File: src/rtl/op_sequencer.sv
// Stack-machine op sequencer: pops operands, runs ALU/compare, pushes results
// and reports the PC increment / jump for each accepted op.
module op_sequencer #(
    parameter int DATA_W   = 32,
    parameter int OFFSET_W = 16
) (
    input  logic                clk,
    input  logic                rst_n,
    input  logic                op_valid,
    input  logic [2:0]          op_kind,
    input  logic [3:0]          op_alu,
    input  logic [3:0]          op_cmp,
    input  logic [DATA_W-1:0]   op_const,
    input  logic [7:0]          arg1,
    input  logic [7:0]          arg2,
    input  logic [1:0]          argc,
    input  logic [1:0]          pops,
    input  logic [DATA_W-1:0]   stack_rdata,
    input  logic                stack_done,
    output logic [DATA_W-1:0]   stack_wdata,
    output logic                stack_push,
    output logic                stack_trigger,
    output logic [OFFSET_W-1:0] offset,
    output logic                jump,
    output logic                op_done,
    output logic                err,
    output logic                busy
);
    localparam int SH = $clog2(DATA_W);
    localparam logic [2:0] K_NOP = 3'd0, K_CONST = 3'd1, K_ARG = 3'd2,
                           K_ALU = 3'd3, K_CMP = 3'd4, K_GOTO = 3'd5;

    typedef enum logic [2:0] {IDLE, POP, POPWAIT, COMP, EXEC, PUSHWAIT} state_t;
    state_t state;

    logic [2:0]          k_q;
    logic [3:0]          alu_q, cmp_q;
    logic [DATA_W-1:0]   const_q, opa, opb;
    logic [7:0]          arg1_q, arg2_q;
    logic [1:0]          argc_q, rem;
    logic                taken;

    logic                illegal, cmp_res;
    logic [DATA_W-1:0]   alu_res, push_data, rhs;
    logic [SH-1:0]       shamt;
    logic [OFFSET_W-1:0] done_off, nop_off;

    always_comb begin
        illegal = (op_kind > K_GOTO) || (pops == 2'd3) ||
                  (op_kind == K_ALU && op_alu > 4'd9) ||
                  (op_kind == K_CMP && op_cmp[2:0] > 3'd5) ||
                  (op_kind == K_ARG && !(argc == 2'd1 || argc == 2'd2));
        shamt = opb[SH-1:0];
        alu_res = '0;
        case (alu_q)
            4'd0: alu_res = opa + opb;
            4'd1: alu_res = opa - opb;
            4'd2: alu_res = opa * opb;
            4'd3: alu_res = opa & opb;
            4'd4: alu_res = opa | opb;
            4'd5: alu_res = opa ^ opb;
            4'd6: alu_res = opa << shamt;
            4'd7: alu_res = DATA_W'($signed(opa) >>> shamt);
            4'd8: alu_res = opa >> shamt;
            4'd9: alu_res = '0 - opa;
            default: alu_res = '0;
        endcase
        rhs = cmp_q[3] ? opb : '0;
        cmp_res = 1'b0;
        case (cmp_q[2:0])
            3'd0: cmp_res = (opa == rhs);
            3'd1: cmp_res = (opa != rhs);
            3'd2: cmp_res = ($signed(opa) <  $signed(rhs));
            3'd3: cmp_res = ($signed(opa) <= $signed(rhs));
            3'd4: cmp_res = ($signed(opa) >= $signed(rhs));
            3'd5: cmp_res = ($signed(opa) >  $signed(rhs));
            default: cmp_res = 1'b0;
        endcase
        push_data = alu_res;
        if (k_q == K_CONST)
            push_data = const_q;
        else if (k_q == K_ARG && argc_q == 2'd1)
            push_data = DATA_W'($signed(arg1_q));
        else if (k_q == K_ARG)
            push_data = DATA_W'($signed({arg1_q, arg2_q}));
        done_off = taken ? OFFSET_W'($signed({arg1_q, arg2_q}))
                         : OFFSET_W'({1'b0, argc_q} + 3'd1);
        nop_off  = OFFSET_W'({1'b0, argc} + 3'd1);
    end

    always_ff @(posedge clk or negedge rst_n) begin
        if (!rst_n) begin
            state         <= IDLE;
            stack_trigger <= 1'b0;
            stack_push    <= 1'b0;
            stack_wdata   <= '0;
            op_done       <= 1'b0;
            err           <= 1'b0;
            busy          <= 1'b0;
            jump          <= 1'b0;
            offset        <= OFFSET_W'(1);
            opa           <= '0;
            opb           <= '0;
            k_q           <= K_NOP;
            alu_q         <= '0;
            cmp_q         <= '0;
            const_q       <= '0;
            arg1_q        <= '0;
            arg2_q        <= '0;
            argc_q        <= '0;
            rem           <= '0;
            taken         <= 1'b0;
        end else begin
            stack_trigger <= 1'b0;
            op_done       <= 1'b0;
            err           <= 1'b0;
            case (state)
                IDLE: begin
                    busy <= 1'b0;
                    // op_done high here means the previous op finishes this cycle
                    if (op_valid && !op_done) begin
                        if (op_kind == K_NOP) begin
                            op_done <= 1'b1;
                            offset  <= nop_off;
                            jump    <= 1'b0;
                        end else begin
                            busy    <= 1'b1;
                            k_q     <= op_kind;
                            alu_q   <= op_alu;
                            cmp_q   <= op_cmp;
                            const_q <= op_const;
                            arg1_q  <= arg1;
                            arg2_q  <= arg2;
                            argc_q  <= argc;
                            rem     <= pops;
                            opa     <= '0;
                            opb     <= '0;
                            taken   <= (op_kind == K_GOTO);
                            if (illegal) begin
                                op_done <= 1'b1;
                                err     <= 1'b1;
                            end else if ((op_kind == K_ALU || op_kind == K_CMP) && pops != 2'd0)
                                state <= POP;
                            else if (op_kind == K_CMP)
                                state <= COMP;
                            else
                                state <= EXEC;
                        end
                    end
                end
                POP: begin
                    stack_trigger <= 1'b1;
                    stack_push    <= 1'b0;
                    state         <= POPWAIT;
                end
                POPWAIT: if (stack_done) begin
                    // with two pops the top of stack is the right-hand operand
                    if (rem == 2'd2) opb <= stack_rdata;
                    else             opa <= stack_rdata;
                    rem <= rem - 2'd1;
                    if (rem != 2'd1)       state <= POP;
                    else if (k_q == K_CMP) state <= COMP;
                    else                   state <= EXEC;
                end
                COMP: begin
                    taken <= cmp_res;
                    state <= EXEC;
                end
                EXEC: begin
                    if (k_q == K_CMP || k_q == K_GOTO) begin
                        op_done <= 1'b1;
                        offset  <= done_off;
                        jump    <= taken;
                        state   <= IDLE;
                    end else begin
                        stack_trigger <= 1'b1;
                        stack_push    <= 1'b1;
                        stack_wdata   <= push_data;
                        state         <= PUSHWAIT;
                    end
                end
                PUSHWAIT: if (stack_done) begin
                    op_done <= 1'b1;
                    offset  <= done_off;
                    jump    <= taken;
                    state   <= IDLE;
                end
                default: state <= IDLE;
            endcase
        end
    end
endmodule

File: config.mk
export PLATFORM = asap7
export DESIGN_NAME = op_sequencer
export DESIGN_NICKNAME = d
export VERILOG_FILES = /design/src/rtl/op_sequencer.sv
export SDC_FILE = /design/constraint.sdc
export NUM_CORES = 2
export LEC_CHECK = 0
export BUFFER_PORTS_ARGS = -buffer_cell BUFx4_ASAP7_75t_R
export CORE_UTILIZATION = 40
export CORNER = TC
export CTS_CLUSTER_SIZE = 14
export DETAILED_ROUTE_END_ITERATION = 6
export SYNTH_ARGS = -nofsm -noshare
export SYNTH_HDL_FRONTEND = slang
export SYNTH_SLANG_ARGS = --single-unit
File: constraint.sdc
# times in ps, capacitances in fF
create_clock -name clk -period 1790 [get_ports clk]
set_clock_uncertainty 20 [all_clocks]
set_input_delay 358 -clock clk [delete_from_list [all_inputs] [get_ports clk]]
set_output_delay 358 -clock clk [all_outputs]
set_load 2 [all_outputs]
==> flow_summary.html <==
<table>
<tr><th>Metric</th><th>Value</th></tr>
<tr><th colspan="2">Setup path</th></tr>
<tr><td>Sequence of cells on the critical path</td><td>BUFx6f, OR2x2, FAx1, XNOR2x2, FAx1, FAx1, FAx1, FAx1, INVx1, FAx1, FAx1, XOR2x2, XNOR2x2, XNOR2x2, XNOR2x2, XNOR2x2, XNOR2x2, XNOR2x2, AO221x1, AO21x2</td></tr>
<tr><td>Critical path startpoint</td><td>opa[4]</td></tr>
<tr><td>Path type of the worst setup path</td><td>reg2reg</td></tr>
<tr><td>Arrival time reported for the critical path endpoint</td><td>~1300 ps</td></tr>
<tr><td>Nature of the critical path endpoint</td><td>flop</td></tr>
<tr><td>FF-to-FF setup slack</td><td>591 ps</td></tr>
<tr><td>Logic depth of the worst setup path including buffers</td><td>20</td></tr>
<tr><td>Worst path required time</td><td>around 1900 ps</td></tr>
<tr><td>Launch instance of the worst register-to-register path</td><td>opa[4]</td></tr>
<tr><td>R2R depth</td><td>20</td></tr>
<tr><td>Critical Path Max Stage Delay</td><td>130 ps</td></tr>
<tr><td>Maximum fanout encountered on the critical timing path</td><td>23</td></tr>
<tr><td>Critical path buffer and inverter count</td><td>2</td></tr>
<tr><td>Nature of the critical path startpoint</td><td>flop</td></tr>
<tr><td>Critical path endpoint</td><td>stack_wdata[31]</td></tr>
<tr><td>Crit path max-delay cell type</td><td>DFFASRHQNx1_ASAP7_75t_R</td></tr>
<tr><td>Gate family responsible for the most delay along the worst path</td><td>adder cells</td></tr>
<tr><td>Worst reg2reg path endpoint</td><td>stack_wdata[31]</td></tr>
<tr><th colspan="2">Route</th></tr>
<tr><td>Number of search-and-repair iterations in the first detailed-routing pass</td><td>6</td></tr>
<tr><td>Number of DRC markers in iteration 0</td><td>roughly 1100</td></tr>
<tr><td>Via density</td><td>8.14</td></tr>
<tr><td>M4 Wirelength</td><td>2260 µm</td></tr>
<tr><td># DRC</td><td>0</td></tr>
<tr><td>Sum of M3 wire segment lengths after detailed routing</td><td>~7400 µm</td></tr>
<tr><td>Routed len/inst</td><td>a little over 3 µm</td></tr>
<tr><td>Final wirelength</td><td>15600 µm</td></tr>
<tr><td>Total via count in the routed design</td><td>41400</td></tr>
<tr><td>Count of nets left with antenna violations after detail routing</td><td>0</td></tr>
<tr><td>M2 Routed Length</td><td>between 5000 and 6000 µm</td></tr>
<tr><td>Highest layer used for signal routing</td><td>M7</td></tr>
<tr><th colspan="2">Floorplanning</th></tr>
<tr><td>Initial cell density of the core</td><td>40.3%</td></tr>
<tr><td>Placeable core area</td><td>about 1300 µm²</td></tr>
<tr><td>Std-Cell Rows</td><td>between 100 and 150</td></tr>
<tr><td>Chip Height</td><td>around 38 µm</td></tr>
<tr><td>I/O pin total</td><td>~150</td></tr>
<tr><td>Horiz. Die Dim</td><td>38.1 µm</td></tr>
<tr><td>Area of the die</td><td>around 1500 µm²</td></tr>
<tr><th colspan="2">Yosys</th></tr>
<tr><td>Post-synthesis instance total</td><td>4649</td></tr>
<tr><td>Share of synthesized registers carrying an async set or reset</td><td>100%</td></tr>
<tr><td>Number of distinct standard cells referenced by the synthesized netlist</td><td>48</td></tr>
<tr><td>Primary FF master, synth</td><td>DFFASRHQNx1_ASAP7_75t_R</td></tr>
<tr><td>Top cell type's share of synthesized area</td><td>15.5%</td></tr>
<tr><td>Main area contributors after synthesis</td><td>FAx1_ASAP7_75t_R (16%), DFFASRHQNx1_ASAP7_75t_R (13%), NOR2x1_ASAP7_75t_R (12%)</td></tr>
<tr><td>Cell area after synthesis</td><td>roughly 520 µm²</td></tr>
<tr><td>Cell with the most instances after synthesis</td><td>INVx1_ASAP7_75t_R</td></tr>
<tr><td>Mean cell area of the mapped netlist</td><td>about 0.11 µm²</td></tr>
<tr><td>Ranking of synthesized cells by instance count</td><td>INVx1_ASAP7_75t_R (830), NOR2x1_ASAP7_75t_R (692), AO21x1_ASAP7_75t_R (409)</td></tr>
<tr><td>Cell type with the highest aggregate area in the netlist</td><td>FAx1_ASAP7_75t_R</td></tr>
<tr><td>Post-synthesis sequential area ratio</td><td>about 13%</td></tr>
<tr><td>Number of flip-flops and latches in the synthesized netlist</td><td>between 150 and 200</td></tr>
<tr><td>Number of warnings reported in the yosys synthesis log</td><td>1</td></tr>
<tr><th colspan="2">Timing</th></tr>
<tr><td>Remaining max-slew budget at the tightest pin</td><td>a little over a quarter</td></tr>
<tr><td>Final worst path period share</td><td>67.0%</td></tr>
<tr><td>Pins Over Slew Limit</td><td>0</td></tr>
<tr><td>Fmax</td><td>between 0.8 and 0.9 GHz</td></tr>
<tr><td>Final critical path time including I/O delays and setup</td><td>approximately 1200 ps</td></tr>
<tr><td>Summed negative setup slack over all endpoints</td><td>0 ps</td></tr>
<tr><td>Setup repair after global routing missed its margin</td><td>no</td></tr>
<tr><td>Final number of setup-violating endpoints</td><td>0</td></tr>
<tr><td>Measured slew at the worst slew-check pin</td><td>~240 ps</td></tr>
<tr><td>Number of hold violations in the final report</td><td>0</td></tr>
<tr><th colspan="2">Place</th></tr>
<tr><td>Sum of net half-perimeters after detailed placement</td><td>around 12000 µm</td></tr>
<tr><td>Port Buffers</td><td>between 150 and 200</td></tr>
<tr><td>Weighted congestion reported at the end of routability-driven placement</td><td>0.666</td></tr>
<tr><th colspan="2">Clock network</th></tr>
<tr><td>Insertion delay to the later sink of the worst-skew pair</td><td>103 ps</td></tr>
<tr><td>Count of buffers added by post-CTS timing repair for setup</td><td>0</td></tr>
<tr><td>TritonCTS clock tree</td><td>built</td></tr>
<tr><td>Number of buffers between clock root and the deepest sink</td><td>2</td></tr>
<tr><td>Number of gates given a new drive strength after cts</td><td>0</td></tr>
<tr><td>Number of clock sinks</td><td>185</td></tr>
<tr><td>Clock transition at the registers of the reported paths</td><td>roughly 21 ps</td></tr>
<tr><td>Clk root buf</td><td>BUFx8_ASAP7_75t_R</td></tr>
<tr><td>Hold buffers post-CTS</td><td>0</td></tr>
<tr><td>Cts bufs inserted</td><td>17</td></tr>
<tr><td>H-tree level count</td><td>4</td></tr>
<tr><th colspan="2">GRT</th></tr>
<tr><td>Total track usage</td><td>around 13%</td></tr>
<tr><td>Total global routing overflow</td><td>0</td></tr>
<tr><td>Number of global-route vias before repair</td><td>36300</td></tr>
<tr><td>Largest net degree at the start of global routing</td><td>94</td></tr>
<tr><td>First-pass GRT wire length</td><td>about 23000 µm</td></tr>
<tr><th colspan="2">Layout</th></tr>
<tr><td>Inserted Diodes</td><td>0</td></tr>
<tr><td>Area taken by flip-flops and latches</td><td>between 70 and 80 µm²</td></tr>
<tr><td>Fraction of layout instances using a drive strength above 1</td><td>~27%</td></tr>
<tr><td>Nets@finish</td><td>between 5000 and 6000</td></tr>
<tr><td>Layout filler cell count</td><td>just under 7000</td></tr>
<tr><td>Finished Core Util</td><td>between 40% and 50%</td></tr>
<tr><td>Multi-input combinational cell area</td><td>roughly 390 µm²</td></tr>
<tr><td>Area growth from synthesis to layout</td><td>4.90%</td></tr>
<tr><th colspan="2">Flow run</th></tr>
<tr><td>Count of maximum capacitance violations</td><td>0</td></tr>
<tr><th colspan="2">Power and ir drop</th></tr>
<tr><td>Peak supply drop</td><td>2.53 mV</td></tr>
<tr><td>Internal power</td><td>between 1000 and 1500 µW</td></tr>
<tr><td>Power density over cell area</td><td>4400 nW/µm²</td></tr>
<tr><td>Clk network pwr share</td><td>5.9%</td></tr>
<tr><td>Switching power as a share of total power</td><td>approximately half</td></tr>
<tr><td>Net Sw Power</td><td>approximately 1200 µW</td></tr>
<tr><td>Leakage power</td><td>0.516 µW</td></tr>
<tr><td>Proportion of power drawn by flip-flops and latches</td><td>under 10%</td></tr>
<tr><td>Combinational Power Share</td><td>a little over four fifths</td></tr>
<tr><td>Overall power consumption</td><td>2410 µW</td></tr>
<tr><th colspan="2">Worst hold path</th></tr>
<tr><td>Kind of path behind the tightest hold check</td><td>reg2reg</td></tr>
<tr><th colspan="2">Run status</th></tr>
<tr><td>Run status</td><td>finished clean</td></tr>
</table>
## area by class of cell
type | count | area share (%)
clock buffers | 17 | 0.971
clock inverters | 15 | 0.771
inverters | 830 | 6.65
multi-input cells | 3285 | 71.1
flip-flops and latches | 185 | 12.8
well taps | 333 | 1.78
tie cells | 185 | 1.48
repair buffers | 243 | 4.39
## cells in the final DEF (no fill, tap or decap), types with 6 or more instances in the layout
cell | netlist | final
INVx1_ASAP7_75t_R | 830 | 828
NOR2x1_ASAP7_75t_R | 692 | 692
AO21x1_ASAP7_75t_R | 409 | 409
FAx1_ASAP7_75t_R | 397 | 397
XNOR2x2_ASAP7_75t_R | 230 | 230
AND2x2_ASAP7_75t_R | 192 | 192
DFFASRHQNx1_ASAP7_75t_R | 185 | 185
TIEHIx1_ASAP7_75t_R | 1 | 185
OA21x2_ASAP7_75t_R | 163 | 163
NAND2x1_ASAP7_75t_R | 159 | 159
BUFx4_ASAP7_75t_R | 0 | 151
OR2x2_ASAP7_75t_R | 125 | 125
OA211x2_ASAP7_75t_R | 121 | 121
XOR2x2_ASAP7_75t_R | 103 | 103
OR3x1_ASAP7_75t_R | 84 | 84
BUFx3_ASAP7_75t_R | 5 | 82
AND3x1_ASAP7_75t_R | 80 | 80
AOI21x1_ASAP7_75t_R | 72 | 72
AO221x1_ASAP7_75t_R | 65 | 65
AO22x1_ASAP7_75t_R | 64 | 64
OAI21x1_ASAP7_75t_R | 52 | 52
MAJx2_ASAP7_75t_R | 49 | 49
AND4x1_ASAP7_75t_R | 33 | 33
AOI211x1_ASAP7_75t_R | 31 | 31
AO32x1_ASAP7_75t_R | 29 | 29
OR4x1_ASAP7_75t_R | 26 | 26
OAI22x1_ASAP7_75t_R | 25 | 25
BUFx16f_ASAP7_75t_R | 0 | 16
AOI22x1_ASAP7_75t_R | 15 | 15
NAND3x1_ASAP7_75t_R | 11 | 11
BUFx6f_ASAP7_75t_R | 5 | 9
OR5x1_ASAP7_75t_R | 7 | 7
AO31x2_ASAP7_75t_R | 6 | 6
OA22x2_ASAP7_75t_R | 6 | 6
## worst reg2reg max path, stage delays in order (launching register included)
cell and delay [ps]:
DFFASRHQNx1_ASAP7_75t_R 130, BUFx6f_ASAP7_75t_R 58, OR2x2_ASAP7_75t_R 81, FAx1_ASAP7_75t_R 96
XNOR2x2_ASAP7_75t_R 50, FAx1_ASAP7_75t_R 85, FAx1_ASAP7_75t_R 91, FAx1_ASAP7_75t_R 90
FAx1_ASAP7_75t_R 80, INVx1_ASAP7_75t_R 27, FAx1_ASAP7_75t_R 68, FAx1_ASAP7_75t_R 35
XOR2x2_ASAP7_75t_R 34, XNOR2x2_ASAP7_75t_R 30, XNOR2x2_ASAP7_75t_R 35, XNOR2x2_ASAP7_75t_R 29
XNOR2x2_ASAP7_75t_R 35, XNOR2x2_ASAP7_75t_R 34, XNOR2x2_ASAP7_75t_R 38, AO221x1_ASAP7_75t_R 29
AO21x2_ASAP7_75t_R 26
## power by group through the flow
stage	logic [µW]	clock network, µW	registers (µW)
2_1_floorplan	1750	0	207
3_3_place_gp	2010	0	229
3_5_place_dp	2010	0	229
4_1_cts	2020	143	227
5_1_grt	2100	147	230
6_report	2040	142	227
## sequential cells by signal, summed over array words and instances, names as in the netlist, 3 cells and up
name and cells:
stack_wdata 32, state 3, k_q 3, arg2_q 8
opb 32, cmp_q 4, opa 32, const_q 32
arg1_q 8, alu_q 4, offset 16
## metal layers
metal  vias up  GRT usage, %
M7           -         0.230
M6           5       0.00852
M3        3415          25.0
M4         232          4.40
M2       23800          31.2
M1       14000             -
M5           7          2.23
## worst min path at each step
stage / start / to / slack [ps] / depth (start not counted)
6_report: const_q[15] / stack_wdata[15] / 35 / 2
5_1_grt: stack_wdata[16] / stack_wdata[16] / 38 / 1
4_1_cts: stack_wdata[15] / stack_wdata[15] / 37 / 1
3_5_place_dp: arg2_q[5] / offset[5] / 37 / 1
3_3_place_gp: arg2_q[5] / offset[5] / 37 / 1
2_1_floorplan: stack_wdata[10] / stack_wdata[10] / 35 / 1
## cells by family after synthesis
kind of cell | share of synthesized area, %
AND/OR/NAND/NOR | 24.4
flip-flops | 13.5
XOR/XNOR | 10.4
other | 0.00839
adder cells (fa/ha/maj) | 16.8
buffers and inverters | 11.9
AO/OA/AOI/OAI | 23.0
## per-stage QoR
step                      cells  hold slack [ps]  instance area [µm²]  worst slack, ps
after CTS                  5093             37.0                  547              616
after global placement     5061             37.0                  537              612
final                      5093             35.3                  547              591
after detailed placement   5061             37.3                  537              610
after floorplan            4833             34.8                  529              592
after global routing       5093             38.1                  547              572
Power figures use the tool's default switching activity.
